File: src/rtl/uart_pkg.sv
`default_nettype none
// ============================================================================
// Module      : uart_pkg
// Description : Constants and FSM state encoding shared by the UART receive
//               path (uart_rx_x4) and the uart_buffer transmit path.
// Revision    : 1.0 - initial release
// ============================================================================
package uart_pkg;

    // Samples per bit period supplied by the UART clock generator tick.
    localparam int OVERSAMPLE        = 4;
    // Tick after start detection that lands near the middle of the start bit.
    localparam int START_SAMPLE_TICK = 2;
    // Idle (mark) level of the serial line.
    localparam logic LINE_IDLE       = 1'b1;

    typedef enum logic [2:0] {
        IDLE      = 3'd0,
        START     = 3'd1,
        DATA      = 3'd2,
        PARITY    = 3'd3,
        STOP      = 3'd4,
        WAIT_IDLE = 3'd5
    } uart_state_e;

endpackage
`default_nettype wire

File: src/rtl/uart_rx_x4_if.sv
`default_nettype none
// ============================================================================
// Module      : uart_rx_x4_if
// Description : Line-side inputs and received-data outputs of the 4x
//               oversampling UART receiver. The slave modport is the receiver.
// Revision    : 1.0 - initial release
// ============================================================================
interface uart_rx_x4_if #(
    parameter int DATA_BITS = 8
);
    logic                 baud_x4;
    logic                 serial_rx;
    logic [DATA_BITS-1:0] data;
    logic                 data_strobe;
    logic                 frame_err;
    logic                 parity_err;
    logic                 busy;

    modport master (
        output baud_x4,
        output serial_rx,
        input  data,
        input  data_strobe,
        input  frame_err,
        input  parity_err,
        input  busy
    );

    modport slave (
        input  baud_x4,
        input  serial_rx,
        output data,
        output data_strobe,
        output frame_err,
        output parity_err,
        output busy
    );
endinterface
`default_nettype wire

File: src/rtl/uart_rx_x4_sync_2ff.sv
`default_nettype none
// ============================================================================
// Module      : sync_2ff
// Description : Two-flop synchroniser for a single asynchronous input with a
//               selectable reset value. Also used for the pps input.
// Revision    : 1.0 - initial release
// ============================================================================
module sync_2ff #(
    parameter logic RESET_VAL = 1'b1
) (
    input  wire logic clk,
    input  wire logic rst,
    input  wire logic i_d,
    output logic      o_q
);
    logic r_meta;
    logic r_sync;

    // Two back-to-back flops; the first may go metastable, the second settles.
    always_ff @(posedge clk) begin
        if (rst) begin
            r_meta <= RESET_VAL;
            r_sync <= RESET_VAL;
        end else begin
            r_meta <= i_d;
            r_sync <= r_meta;
        end
    end

    assign o_q = r_sync;

endmodule
`default_nettype wire

File: src/rtl/uart_rx_x4.sv
`default_nettype none
// ============================================================================
// Module      : uart_rx_x4
// Description : UART receiver (start, DATA_BITS data LSB first, optional
//               parity, one stop) sampled with a 4x-baud tick. Emits a
//               one-clk data_strobe per good byte, frame_err on a low stop
//               bit and parity_err on a parity mismatch.
//               Build option: define UART_RX_PARITY_EN to add a parity bit
//               checked with sense PARITY_ODD (0 = even, 1 = odd).
// Revision    : 1.0 - initial release
// ============================================================================
module uart_rx_x4
    import uart_pkg::*;
#(
    parameter int DATA_BITS  = 8,
    parameter int PARITY_ODD = 0
) (
    input  wire logic   clk,
    input  wire logic   reset,
    uart_rx_x4_if.slave bus
);
    localparam logic [1:0] c_tick_last  = 2'(OVERSAMPLE - 1);
    localparam logic [1:0] c_start_last = 2'(START_SAMPLE_TICK - 1);
    localparam logic [2:0] c_bit_last   = 3'(DATA_BITS - 1);
    localparam logic       c_par_sense  = 1'(PARITY_ODD);

    logic                 w_rx_s;
    uart_state_e          r_state,  w_state_nxt;
    logic [1:0]           r_tcnt,   w_tcnt_nxt;
    logic [2:0]           r_bcnt,   w_bcnt_nxt;
    logic [DATA_BITS-1:0] r_shreg,  w_shreg_nxt;
    logic [DATA_BITS-1:0] r_data,   w_data_nxt;
    logic                 r_strobe, w_strobe_nxt;
    logic                 r_ferr,   w_ferr_nxt;
    logic                 w_tcnt_wrap;
`ifdef UART_RX_PARITY_EN
    logic                 r_par_bad, w_par_bad_nxt;
    logic                 r_perr,    w_perr_nxt;
`endif

    sync_2ff #(
        .RESET_VAL (LINE_IDLE)
    ) u_sync_rx (
        .clk (clk),
        .rst (reset),
        .i_d (bus.serial_rx),
        .o_q (w_rx_s)
    );

    // A full bit period has elapsed since the previous sample point.
    assign w_tcnt_wrap = (r_tcnt == c_tick_last);

    // Next-state and pulse decode; everything holds between baud ticks.
    always_comb begin
        w_state_nxt  = r_state;
        w_tcnt_nxt   = r_tcnt;
        w_bcnt_nxt   = r_bcnt;
        w_shreg_nxt  = r_shreg;
        w_data_nxt   = r_data;
        w_strobe_nxt = 1'b0;
        w_ferr_nxt   = 1'b0;
`ifdef UART_RX_PARITY_EN
        w_par_bad_nxt = r_par_bad;
        w_perr_nxt    = 1'b0;
`endif
        if (bus.baud_x4) begin
            case (r_state)
                IDLE: begin
                    if (w_rx_s != LINE_IDLE) begin
                        w_state_nxt = START;
                        w_tcnt_nxt  = '0;
                    end
                end
                START: begin
                    // Re-check the line near mid start bit to reject glitches.
                    if (r_tcnt == c_start_last) begin
                        if (w_rx_s == LINE_IDLE) begin
                            w_state_nxt = IDLE;
                        end else begin
                            w_state_nxt = DATA;
                            w_tcnt_nxt  = '0;
                            w_bcnt_nxt  = '0;
                        end
                    end else begin
                        w_tcnt_nxt = r_tcnt + 2'd1;
                    end
                end
                DATA: begin
                    if (w_tcnt_wrap) begin
                        w_tcnt_nxt  = '0;
                        w_shreg_nxt = {w_rx_s, r_shreg[DATA_BITS-1:1]};
                        w_bcnt_nxt  = r_bcnt + 3'd1;
                        if (r_bcnt == c_bit_last) begin
`ifdef UART_RX_PARITY_EN
                            w_state_nxt = PARITY;
`else
                            w_state_nxt = STOP;
`endif
                        end
                    end else begin
                        w_tcnt_nxt = r_tcnt + 2'd1;
                    end
                end
`ifdef UART_RX_PARITY_EN
                PARITY: begin
                    if (w_tcnt_wrap) begin
                        w_tcnt_nxt    = '0;
                        w_par_bad_nxt = ((^r_shreg) ^ w_rx_s) != c_par_sense;
                        w_state_nxt   = STOP;
                    end else begin
                        w_tcnt_nxt = r_tcnt + 2'd1;
                    end
                end
`endif
                STOP: begin
                    if (w_tcnt_wrap) begin
                        w_tcnt_nxt = '0;
                        if (w_rx_s == LINE_IDLE) begin
                            w_state_nxt = IDLE;
`ifdef UART_RX_PARITY_EN
                            if (r_par_bad) begin
                                w_perr_nxt = 1'b1;
                            end else begin
                                w_data_nxt   = r_shreg;
                                w_strobe_nxt = 1'b1;
                            end
`else
                            w_data_nxt   = r_shreg;
                            w_strobe_nxt = 1'b1;
`endif
                        end else begin
                            // A low stop bit outranks any parity result.
                            w_ferr_nxt  = 1'b1;
                            w_state_nxt = WAIT_IDLE;
                        end
                    end else begin
                        w_tcnt_nxt = r_tcnt + 2'd1;
                    end
                end
                WAIT_IDLE: begin
                    // Break or stuck-low line: wait for mark before re-arming.
                    if (w_rx_s == LINE_IDLE) begin
                        w_state_nxt = IDLE;
                    end
                end
                default: begin
                    w_state_nxt = IDLE;
                end
            endcase
        end
    end

    // State, counters, shift register and registered output pulses.
    always_ff @(posedge clk) begin
        if (reset) begin
            r_state  <= IDLE;
            r_tcnt   <= '0;
            r_bcnt   <= '0;
            r_shreg  <= '0;
            r_data   <= '0;
            r_strobe <= 1'b0;
            r_ferr   <= 1'b0;
`ifdef UART_RX_PARITY_EN
            r_par_bad <= 1'b0;
            r_perr    <= 1'b0;
`endif
        end else begin
            r_state  <= w_state_nxt;
            r_tcnt   <= w_tcnt_nxt;
            r_bcnt   <= w_bcnt_nxt;
            r_shreg  <= w_shreg_nxt;
            r_data   <= w_data_nxt;
            r_strobe <= w_strobe_nxt;
            r_ferr   <= w_ferr_nxt;
`ifdef UART_RX_PARITY_EN
            r_par_bad <= w_par_bad_nxt;
            r_perr    <= w_perr_nxt;
`endif
        end
    end

    assign bus.data        = r_data;
    assign bus.data_strobe = r_strobe;
    assign bus.frame_err   = r_ferr;
    assign bus.busy        = (r_state != IDLE);
`ifdef UART_RX_PARITY_EN
    assign bus.parity_err  = r_perr;
`else
    // No parity bit in the frame; the sense setting has no effect here.
    assign bus.parity_err  = 1'b0 & c_par_sense;
`endif

endmodule
`default_nettype wire
File: src/flat_wrapper.sv
// flat-port wrapper written by rule: the top's interface ports become plain ports
module uart_rx_x4_flat import uart_pkg::*;
#(
    parameter int DATA_BITS  = 8,
    parameter int PARITY_ODD = 0
)
  (clk, reset, bus_baud_x4, bus_serial_rx, bus_data, bus_data_strobe, bus_frame_err, bus_parity_err, bus_busy);
  uart_rx_x4_if #(.DATA_BITS(DATA_BITS)) bus_i ();
  input  wire logic clk;
  input  wire logic reset;
  input wire logic [$bits(bus_i.baud_x4)-1:0] bus_baud_x4;
  input wire logic [$bits(bus_i.serial_rx)-1:0] bus_serial_rx;
  output wire logic [$bits(bus_i.data)-1:0] bus_data;
  output wire logic [$bits(bus_i.data_strobe)-1:0] bus_data_strobe;
  output wire logic [$bits(bus_i.frame_err)-1:0] bus_frame_err;
  output wire logic [$bits(bus_i.parity_err)-1:0] bus_parity_err;
  output wire logic [$bits(bus_i.busy)-1:0] bus_busy;
  assign bus_i.baud_x4 = bus_baud_x4;
  assign bus_i.serial_rx = bus_serial_rx;
  assign bus_data = bus_i.data;
  assign bus_data_strobe = bus_i.data_strobe;
  assign bus_frame_err = bus_i.frame_err;
  assign bus_parity_err = bus_i.parity_err;
  assign bus_busy = bus_i.busy;
  uart_rx_x4 #(.DATA_BITS(DATA_BITS), .PARITY_ODD(PARITY_ODD)) u_core (.clk(clk), .reset(reset), .bus(bus_i));
endmodule
File: config.mk
export PLATFORM = ihp-sg13g2
export DESIGN_NAME = uart_rx_x4_flat
export DESIGN_NICKNAME = d
export VERILOG_FILES = /design/src/rtl/uart_pkg.sv /design/src/rtl/uart_rx_x4_if.sv /design/src/rtl/uart_rx_x4_sync_2ff.sv /design/src/rtl/uart_rx_x4.sv /design/src/flat_wrapper.sv
export SDC_FILE = /design/constraint.sdc
export NUM_CORES = 1
export LEC_CHECK = 0
export ABC_AREA = 0
export BUFFER_PORTS_ARGS = -buffer_cell sg13g2_buf_2
export CAP_MARGIN = 20
export CORE_MARGIN = 20
export CORE_UTILIZATION = 54
export CTS_CLUSTER_DIAMETER = 200
export DETAILED_ROUTE_END_ITERATION = 10
export MAX_ROUTING_LAYER = Metal4
export PLACE_DENSITY = 0.76
export SETUP_SLACK_MARGIN = 0.2
export SYNTH_ARGS = -nofsm -noshare
export SYNTH_HDL_FRONTEND = slang
export SYNTH_HIERARCHICAL = 1
export SYNTH_SLANG_ARGS = --single-unit
export TNS_END_PERCENT = 1
File: constraint.sdc
create_clock -name clk -period 2.5 [get_ports clk]
set_clock_uncertainty 0.05 [all_clocks]
set_input_delay 0 -clock clk [delete_from_list [all_inputs] [get_ports clk]]
set_output_delay 0 -clock clk [all_outputs]
set_load 0.005 [all_outputs]
==> impl_metrics.ini, run 1 <==
[run_status]
run_status = finished clean

[clock_tree]
cts.reportedPaths.clkPinSlew_ns = 0.05
post_cts.repair.setup_buffers = 0
cts.root.buffer_cell = buf_4
max_clock_buf_depth = 2
clkLatencyLatePin_ns = 0.19
cts_made_buffers = 5
tritoncts = done
hold_fix_buffers_at_cts = 4
htreeDepth = 2
cts_resized = 0
numClockSinks = 28

[setup_path]
endpoint_kind = register
crit_path_start = u_core/r_tcnt[0]
cp.required_ns = 2.53
cp_data_arrival_time_ns = 1.36
worst-setup-path-type = reg -> reg
cp_max_fo = 7
critPathCapture = u_core/bus.data[5]
slowest_stage_delay_cp_ns = 0.26
r2r_slack_ns = 1.17
setup.worst_path.start_class = register
worstReg2RegStart = u_core/r_tcnt[0]
worst-r2r-cell-count = 5
r2r-end = u_core/bus.data[5]
crit_path_top_delay_cell = dfrbpq_1
critical_path.cell_chain = nand3_1 -> nor4_2 -> buf_1 -> mux2_1 -> nor2b_1

[pwr]
part_of_the_total_power_dissipated_in_the_clock_network_pct = 20.4
worst_ir_drop_vdd_mv = 3.01
switchingPower_mw = 0.105
p_int_mw = 0.687
power-per-cell-area_nw_per_um2 = 255
switching_share_pct = 13.3
pwr-share-comb_pct = 3.3
static-leakage-power_nw = 96.2
power.share.sequential_pct = 76.3

[finish]
layout-drive-gt1-share_pct = 9.91
antenna_cells = 0
post_layout_nonfiller_instances = 212
fin_nets = 218
area.growth.synth_to_final_pct = 16.9

[timing]
setup_viol_count_final = 0
maxSlewHeadroom_pct = 87.1
timing.final.crit_period_ns = 1.33
finalHoldViolations = 0
max_freq_ghz = 0.751
timing_worst_slew_pin_value_ns = 0.325
setup_total_negative_slack_ns = 0
report.final.slew_viol_count = 0
rsz0062_at_grt = false
fanout_violations = 0
final_min_period_over_clock_period_pct = 53.2

[place]
routabilityCongestion = 0.581
dpl.cell_count = 203
port-buffer-count = 14
dp_hpwl_um = 3440

[grt]
grt_util_all_layers_pct = 7.53
maximum_number_of_pins_on_one_net_before_global_route_repair = 9
grt_first_pass_wirelength_um = 7360
overflow = 0
via_count_of_the_first_global_routing_pass = 1163
antenna_found_initial = 0

[route]
route.antenna.remaining_nets = 0
drt-pass1-iter-count = 4
route.vias.total = 1197
vias_per_cell = 5.65
drt_first_iter_violations = 130
routed_wirelength_um = 4460
route.detailed.drc = 0
drt-wirelength-per-cell_um = 21.0

[flow_run]
timing.max_cap.violations = 0

[logic_synthesis]
synth.ff_latch_count = 28
synth.distinct_cells = 27
synthFlopType = dfrbpq_1
synth_warnings = 5
cells_after_synth = 161
syn_avg_cell_area_um2 = 16.5
seq_area_frac_synth_pct = 51.6
syn_area_um2 = 2660

[floorplan]
core-area_um2 = 4470
tap-cell-count = 0
dieHeight_um = 110
initial_utilization_pct = 59.4
rows = 17
die-width_um = 110
die_area_um2 = 12100
ios = 16

[min_path]
timing.hold.worst.class = reg -> reg
[worst min path at each step]
| stage | cells past startpoint | startpoint | to |
|---|---|---|---|
| 6_report | 1 | u_core/u_sync_rx/r_meta | u_core/u_sync_rx/o_q |
| 5_1_grt | 1 | u_core/u_sync_rx/r_meta | u_core/u_sync_rx/o_q |
| 4_1_cts | 1 | u_core/u_sync_rx/r_meta | u_core/u_sync_rx/o_q |
| 3_5_place_dp | 2 | bus_serial_rx | u_core/u_sync_rx/r_meta |
| 3_3_place_gp | 2 | bus_serial_rx | u_core/u_sync_rx/r_meta |
| 2_1_floorplan | 1 | reset | u_core/u_sync_rx/r_meta |
[synth_stat cells (2+ instances only)]
library cell | n | area share (%)
nand2_1 | 23 | 6.3
tiehi | 2 | 0.55
dfrbpq_1 | 28 | 52
nor2b_1 | 12 | 4.1
buf_1 | 7 | 1.9
inv_1 | 8 | 1.6
buf_2 | 2 | 0.68
nor2_1 | 7 | 1.9
nand3_1 | 6 | 2.0
nand4_1 | 3 | 1.2
mux2_1 | 10 | 6.8
or4_1 | 3 | 1.6
nand2b_1 | 8 | 2.7
and2_1 | 3 | 1.0
a221oi_1 | 3 | 1.6
o21ai_1 | 4 | 1.4
nor4_1 | 4 | 1.6
or2_1 | 3 | 1.0
nor3_1 | 6 | 2.0
a21oi_1 | 12 | 4.1
[cell families after synthesis]
group | after synthesis | share of synthesized area, %
muxes | 10 | 6.83
DFF | 28 | 51.6
AOI/OAI and AO/OA | 21 | 7.99
and+or+nand+nor | 81 | 27.6
buffers and inverters | 18 | 5.12
other | 3 | 0.820
[registers in the layout (all words and copies together) (netlist names)]
register                 flops
u_core/r_shreg               8
u_core/r_tcnt                2
u_core/bus.data              8
u_core/u_sync_rx/r_meta      1
u_core/u_sync_rx/o_q         1
u_core/r_state               3
u_core/bus.data_strobe       1
u_core/r_bcnt                3
u_core/bus.frame_err         1
[placed cells by master, fill, tap and decap left out, drive strengths merged]
master,Yosys,layout
and3,1,1
a22oi,1,1
nor2b,12,12
nand2b,8,8
and2,3,3
mux2,10,10
a21oi,12,12
a21o,1,1
nor3,7,7
nand2,23,23
nor2,7,7
o21ai,4,4
or4,3,3
tielo,1,1
inv,8,8
nor4,5,5
or2,3,3
buf,10,31
dlygate4sd3,0,4
nand4,3,3
a221oi,3,3
tiehi,2,28
nand3,6,6
dfrbpq,28,28
[critical path: cells and delay by family, from the launching register on]
kind / cells / cell delay [ns]
buf+inv: 1 / 0.22
flops: 1 / 0.26
mux: 1 / 0.20
simple gates: 3 / 0.48
[metal layers]
metal / GRT usage [%] / wire (µm) / share of wire, %
Metal5: - / 0 / 0
Metal4: 0.275 / 163 / 3.7
Metal2: 14.8 / 2480 / 56
Metal3: 7.47 / 1820 / 41
[per-stage QoR]
stage / hold slack, ns / instance area, µm² / utilization (%) / total power, mW / setup WS, ns
2_1_floorplan: 0.0552 / 2840 / - / 0.628 / 1.30
3_3_place_gp: 0.117 / 2970 / 66.3 / 0.634 / 1.19
3_5_place_dp: 0.120 / 2970 / 66.3 / 0.634 / 1.16
4_1_cts: 0.244 / 3100 / 69.4 / 0.797 / 1.15
5_1_grt: 0.254 / 3100 / 69.4 / 0.815 / 1.08
6_report: 0.240 / 3100 / 69.4 / 0.792 / 1.17
[final cells by class]
class                           instances  area [µm²]
Multi-Input combinational cell        112        1130
Inverter                                8        43.5
Tie cell                               29         210
Clock buffer                            5        72.6
Sequential cell                        28        1370
Fill cell                             229        1370
Timing Repair Buffer                   30         279
[power groups by stage]
| stage | sequential, mW | combinational [mW] | clock, mW |
|---|---|---|---|
| 4_1_cts | 0.604 | 0.0252 | 0.168 |
| 6_report | 0.604 | 0.0263 | 0.162 |
| 3_5_place_dp | 0.613 | 0.0213 | 0 |
| 2_1_floorplan | 0.612 | 0.0161 | 0 |
| 3_3_place_gp | 0.613 | 0.0211 | 0 |
| 5_1_grt | 0.604 | 0.0298 | 0.182 |
Note: power is estimated with default switching activity, not from simulation.
==> run 2: changes to the inputs <==
- CORE_UTILIZATION: 54 -> 52
- PLACE_DENSITY: 0.76 -> 0.77
- clock period: 2.5 -> 1.1 ns (I/O delays scaled with it)
==> run 2 against run 1 <==
Against the previous run:
- hold slack worse by 0.23 ns
- power is 130% higher
- utilization is 0.31 points lower
- design area is 7.6% higher
- worst setup slack worse by 1.1 ns
- critical path depth is 1 higher
- combinational power grew to 2.7 times the previous value
- critical path type unchanged
==> impl_metrics.ini, run 2 (same netlist as run 1, synthesis figures left out) <==
[grt]
overflow = 0
via_count_of_the_first_global_routing_pass = 1322
grt_first_pass_wirelength_um = 7640
antenna_found_initial = 0
maximum_number_of_pins_on_one_net_before_global_route_repair = 9
grt_util_all_layers_pct = 7.53

[setup_path]
cp.required_ns = 1.13
endpoint_kind = register
r2r_slack_ns = 0.02
cp.depth = 6
worst-setup-path-type = reg -> reg
crit_path_top_delay_cell = a221oi_1
worstReg2RegStart = u_core/r_state[2]
worst-r2r-cell-count = 6
cp_data_arrival_time_ns = 1.10
setup.worst_path.start_class = register
worstPathBufferInverterCount = 2
crit_path_start = u_core/r_state[2]
critPathCapture = u_core/r_state[2]
slowest_stage_delay_cp_ns = 0.22
critical_path.cell_chain = buf_2 -> nand2b_1 -> a221oi_1 -> buf_1 -> or4_1 -> a21o_1
timing.critical_path.max_delay_family = compound AO/OA/AOI/OAI gates
r2r-end = u_core/r_state[2]
cp_max_fo = 4

[floorplan]
die_area_um2 = 12400
ios = 16
die-width_um = 111
tap-cell-count = 0
dieHeight_um = 111
rows = 18
core-area_um2 = 4830
initial_utilization_pct = 55.0

[clock_tree]
cts_made_buffers = 5
cts.reportedPaths.clkPinSlew_ns = 0.05
htreeDepth = 2
cts.root.buffer_cell = buf_4
clkLatencyLatePin_ns = 0.19
numClockSinks = 28
tritoncts = done
max_clock_buf_depth = 2

[run_status]
run_status = finished clean

[flow_run]
timing.max_cap.violations = 0

[pwr]
switching_share_pct = 13.2
worst_ir_drop_vdd_mv = 5.88
part_of_the_total_power_dissipated_in_the_clock_network_pct = 20.1
power-per-cell-area_nw_per_um2 = 541
pwr-share-comb_pct = 3.9
switchingPower_mw = 0.238
design_power_total_mw = 1.81
p_int_mw = 1.57
power.share.sequential_pct = 76.1
static-leakage-power_nw = 114

[timing]
setup_total_negative_slack_ns = 0
maxSlewHeadroom_pct = 90.8
max_freq_ghz = 0.928
setup_viol_count_final = 0
rsz0062_at_grt = true
timing_worst_slew_pin_value_ns = 0.230
report.final.slew_viol_count = 0
final_min_period_over_clock_period_pct = 98.0
timing.final.crit_period_ns = 1.08
finalHoldViolations = 0
fanout_violations = 0

[place]
routabilityCongestion = 0.599
dp_hpwl_um = 3540
placement.cell_area_um2 = 3090
port-buffer-count = 14
dpl.cell_count = 217

[finish]
final_cell_mix = tiehi (28), nand2_1 (23), dfrbpq_1 (23)
finalCoreUtilization_pct = 69.1
post_layout_nonfiller_instances = 230
layout_commonest_cell = tiehi
antenna_cells = 0
stdcell_area_um2 = 3340
fin_nets = 236
area.growth.synth_to_final_pct = 25.8
layout-drive-gt1-share_pct = 19.1

[route]
drt_first_iter_violations = 85
route.detailed.drc = 0
routed_wirelength_um = 4770
drt-pass1-iter-count = 4
route.vias.total = 1325
vias_per_cell = 5.76
drt-wirelength-per-cell_um = 20.7
route.antenna.remaining_nets = 0

[min_path]
hold_depth = 3
timing.hold.worst.class = in -> reg
==> run 2: final cells by class <==
| type | count | area, µm² |
|---|---|---|
| timing repair buffer | 48 | 464 |
| fill | 219 | 1490 |
| clock buffer | 5 | 72.6 |
| sequential | 28 | 1380 |
| tie | 29 | 210 |
| inverter | 8 | 43.5 |
| multi-input combinational | 112 | 1170 |
==> run 2: power by group through the flow <==
stage               combinational (mW)  sequential [mW]  clock (mW)
floorplan                       0.0365             1.39           0
global placement                0.0534             1.39           0
detailed placement              0.0544             1.39           0
CTS                             0.0652             1.37       0.376
global route                    0.0779             1.37       0.407
finish                          0.0700             1.37       0.362
==> run 2: how the worst min path moves through the flow <==
| stage | from | endpoint | slack [ns] |
|---|---|---|---|
| after global routing | reset | u_core/r_bcnt[1] | 0.03 |
| after floorplan | reset | u_core/u_sync_rx/r_meta | 0.06 |
| after global placement | bus_serial_rx | u_core/u_sync_rx/r_meta | 0.13 |
| final | reset | u_core/r_bcnt[1] | 0.01 |
| after detailed placement | bus_serial_rx | u_core/u_sync_rx/r_meta | 0.12 |
| after CTS | reset | u_core/r_bcnt[1] | 0.009 |
==> run 2: worst register-to-register path: cells and delay by family (launching register included) <==
family / cells / stage delay [ns]
AOI/OAI and AO/OA: 2 / 0.32
buffers and inverters: 2 / 0.22
DFF: 1 / 0.20
and+or+nand+nor: 2 / 0.17
==> run 2: stage by stage <==
stage	setup slack (ns)	hold slack, ns
finish	0.0224	0.0116
global route	-0.0529	0.0315
CTS	0.0397	0.00890
detailed placement	-0.0258	0.125
global placement	0.0236	0.125
floorplan	-0.0730	0.0552
==> run 2: per-layer routing <==
metal   GRT usage (%)  wire length, µm  up-vias
Metal2           14.3             2520      581
Metal1              -                -      682
Metal4              0              308        0
Metal5              -                0        -
Metal3           8.09             1940       62
==> run 2: what timing repair did <==
item	4_1_cts	5_1_grt
endpoints found under the setup margin	27	27
hold buffers	4	0
setup buffers	2	2
gates resized for setup	7	13
pin swaps	4	11
endpoints found under the hold margin	3	0
==> run 3: changes to the inputs <==
- PLACE_DENSITY: 0.77 -> 0.74
==> run 3 against run 2 <==
Against the previous run:
- critical path depth is 1 lower
- clock power is 3% higher
- design area is 2.2% higher
- via count decreased by 4.1%
- first-iteration DRC count grew 33%
- wire length increased by 4.0%
- sequential cell count unchanged
- count of clock-buffer cells in the layout unchanged
- worst setup slack better by 0.025 ns
- sequential share of layout area is 0.85 points lower
- critical endpoint is now u_core/bus.data[5]
==> impl_metrics.ini, run 3 (same netlist as run 1, synthesis figures left out) <==
[timing]
maxSlewHeadroom_pct = 91.6
setup_viol_count_final = 0
report.final.slew_viol_count = 0
max_freq_ghz = 0.950
finalHoldViolations = 0
timing_worst_slew_pin_value_ns = 0.210
final.hold.worst_slack_ns = 0.00907
rsz0062_at_grt = true
timing.final.crit_period_ns = 1.05
fanout_violations = 0
final_min_period_over_clock_period_pct = 95.7

[setup_path]
timing.critical_path.max_delay_family = simple AND/OR/NAND/NOR gates
critPathCapture = u_core/bus.data[5]
crit_path_top_delay_cell = dfrbpq_2
cp.required_ns = 1.13
cp_data_arrival_time_ns = 1.08
cp.depth = 5
endpoint_kind = register
worstPathBufferInverterCount = 1
cp_max_fo = 5
slowest_stage_delay_cp_ns = 0.20
worst-r2r-cell-count = 5
crit_path_start = u_core/r_state[1]
r2r-end = u_core/bus.data[5]
worst-setup-path-type = reg -> reg
setup.worst_path.start_class = register
critical_path.cell_chain = nand2b_2 -> nor4_2 -> buf_2 -> mux2_1 -> nor2b_1
worstReg2RegStart = u_core/r_state[1]
r2r_slack_ns = 0.05

[floorplan]
core-area_um2 = 4830
dieHeight_um = 111
rows = 18
tap-cell-count = 0
initial_utilization_pct = 55.0
die_area_um2 = 12400
ios = 16
die-width_um = 111

[grt]
groute.layer.metal2.usage_pct = 15.0
maximum_number_of_pins_on_one_net_before_global_route_repair = 9
use_metal3_pct = 8.14
via_count_of_the_first_global_routing_pass = 1320
grt_first_pass_wirelength_um = 7800
grt_busiest_layer = Metal2
grt_util_all_layers_pct = 7.86
antenna_found_initial = 0
grt.metal4_usage_pct = 0.313
overflow = 0

[route]
vias_per_cell = 5.62
route.detailed.drc = 0
route.antenna.remaining_nets = 0
routed_wirelength_um = 4960
drt-pass1-iter-count = 4
drt-wirelength-per-cell_um = 21.9
route.vias.total = 1271
drt_first_iter_violations = 113

[clock_tree]
cts.root.buffer_cell = buf_4
max_clock_buf_depth = 2
numClockSinks = 28
tritoncts = done
cts_made_buffers = 5
clkLatencyLatePin_ns = 0.19
cts.reportedPaths.clkPinSlew_ns = 0.05
htreeDepth = 2

[min_path]
timing.hold.worst.class = in -> reg

[run_status]
run_status = finished clean

[finish]
layout_commonest_cell = tiehi
area.growth.synth_to_final_pct = 28.6
antenna_cells = 0
num-fill-cells = 231
final_cell_mix = tiehi (28), dfrbpq_1 (22), nand2_1 (20)
fin_nets = 232
layout-drive-gt1-share_pct = 25.2
post_layout_nonfiller_instances = 226
stdcell_area_um2 = 3410
finalCoreUtilization_pct = 70.6

[place]
routabilityCongestion = 0.591
dp_hpwl_um = 3680
port-buffer-count = 14
dpl.cell_count = 215
placement.cell_area_um2 = 3080

[pwr]
power-per-cell-area_nw_per_um2 = 532
worst_ir_drop_vdd_mv = 3.61
design_power_total_mw = 1.82
static-leakage-power_nw = 107

[flow_run]
timing.max_cap.violations = 0
run 3: cell types whose count changed in the layout (fill, tap and decap cells not counted), moves of 3 or more:
cell     previous run  this run
nand2_2             0         3
buf_8               2         5
buf_1              19        16
a21oi_1            12         8
buf_2              22        19
a21oi_2             0         4
nand2_1            23        20
run 3: worst register-to-register path, delay by kind of cell (launching register included):
family,cells,stage delay [ns]
AND/OR/NAND/NOR,3,0.36
flip-flops,1,0.20
multiplexers,1,0.18
buffers and inverters,1,0.15
run 3: per-stage QoR:
step / TNS (ns) / worst slack [ns]
2_1_floorplan: -0.584 / -0.0730
3_3_place_gp: 0 / 0.0326
3_5_place_dp: -0.000505 / -0.000505
4_1_cts: 0 / 0.0492
5_1_grt: -0.00548 / -0.00248
6_report: 0 / 0.0478
run 3: final cells by class:
class	instances	area (µm²)	area share, %
clock buffers	5	72.6	2.13
inverters	8	45.4	1.33
repair buffers	44	470	13.8
flip-flops and latches	28	1380	40.5
multi-input cells	112	1230	36.1
tie cells	29	210	6.16
run 3: worst min path at each step:
stage / startpoint / end / depth (start not counted)
2_1_floorplan: reset / u_core/u_sync_rx/r_meta / 1
3_3_place_gp: bus_serial_rx / u_core/u_sync_rx/r_meta / 2
3_5_place_dp: bus_serial_rx / u_core/u_sync_rx/r_meta / 2
4_1_cts: reset / u_core/r_bcnt[1] / 3
5_1_grt: bus_baud_x4 / u_core/r_tcnt[0] / 3
6_report: bus_baud_x4 / u_core/r_tcnt[0] / 3
run 3: layer usage:
metal	routed length, µm	part of all wire, %	up-vias
Metal5	0	0	-
Metal4	305	6.2	0
Metal3	1950	39	54
Metal2	2700	54	548
Metal1	-	-	669
run 3: what timing repair did:
item                                    in CTS  in global routing
pin swaps                                    3                 19
endpoints found under the setup margin      26                 27
setup buffers                                2                  1
hold endpoints to repair                     3                  0
gates resized for setup                     12                 25
hold buffers                                 3                  0
run 3: where the power goes:
part | internal [mW] | switching [mW] | total [mW]
clock | 0.168 | 0.204 | 0.372
combinational | 0.0266 | 0.0406 | 0.0672
sequential | 1.37 | 0.00400 | 1.38
total | 1.57 | 0.249 | 1.82
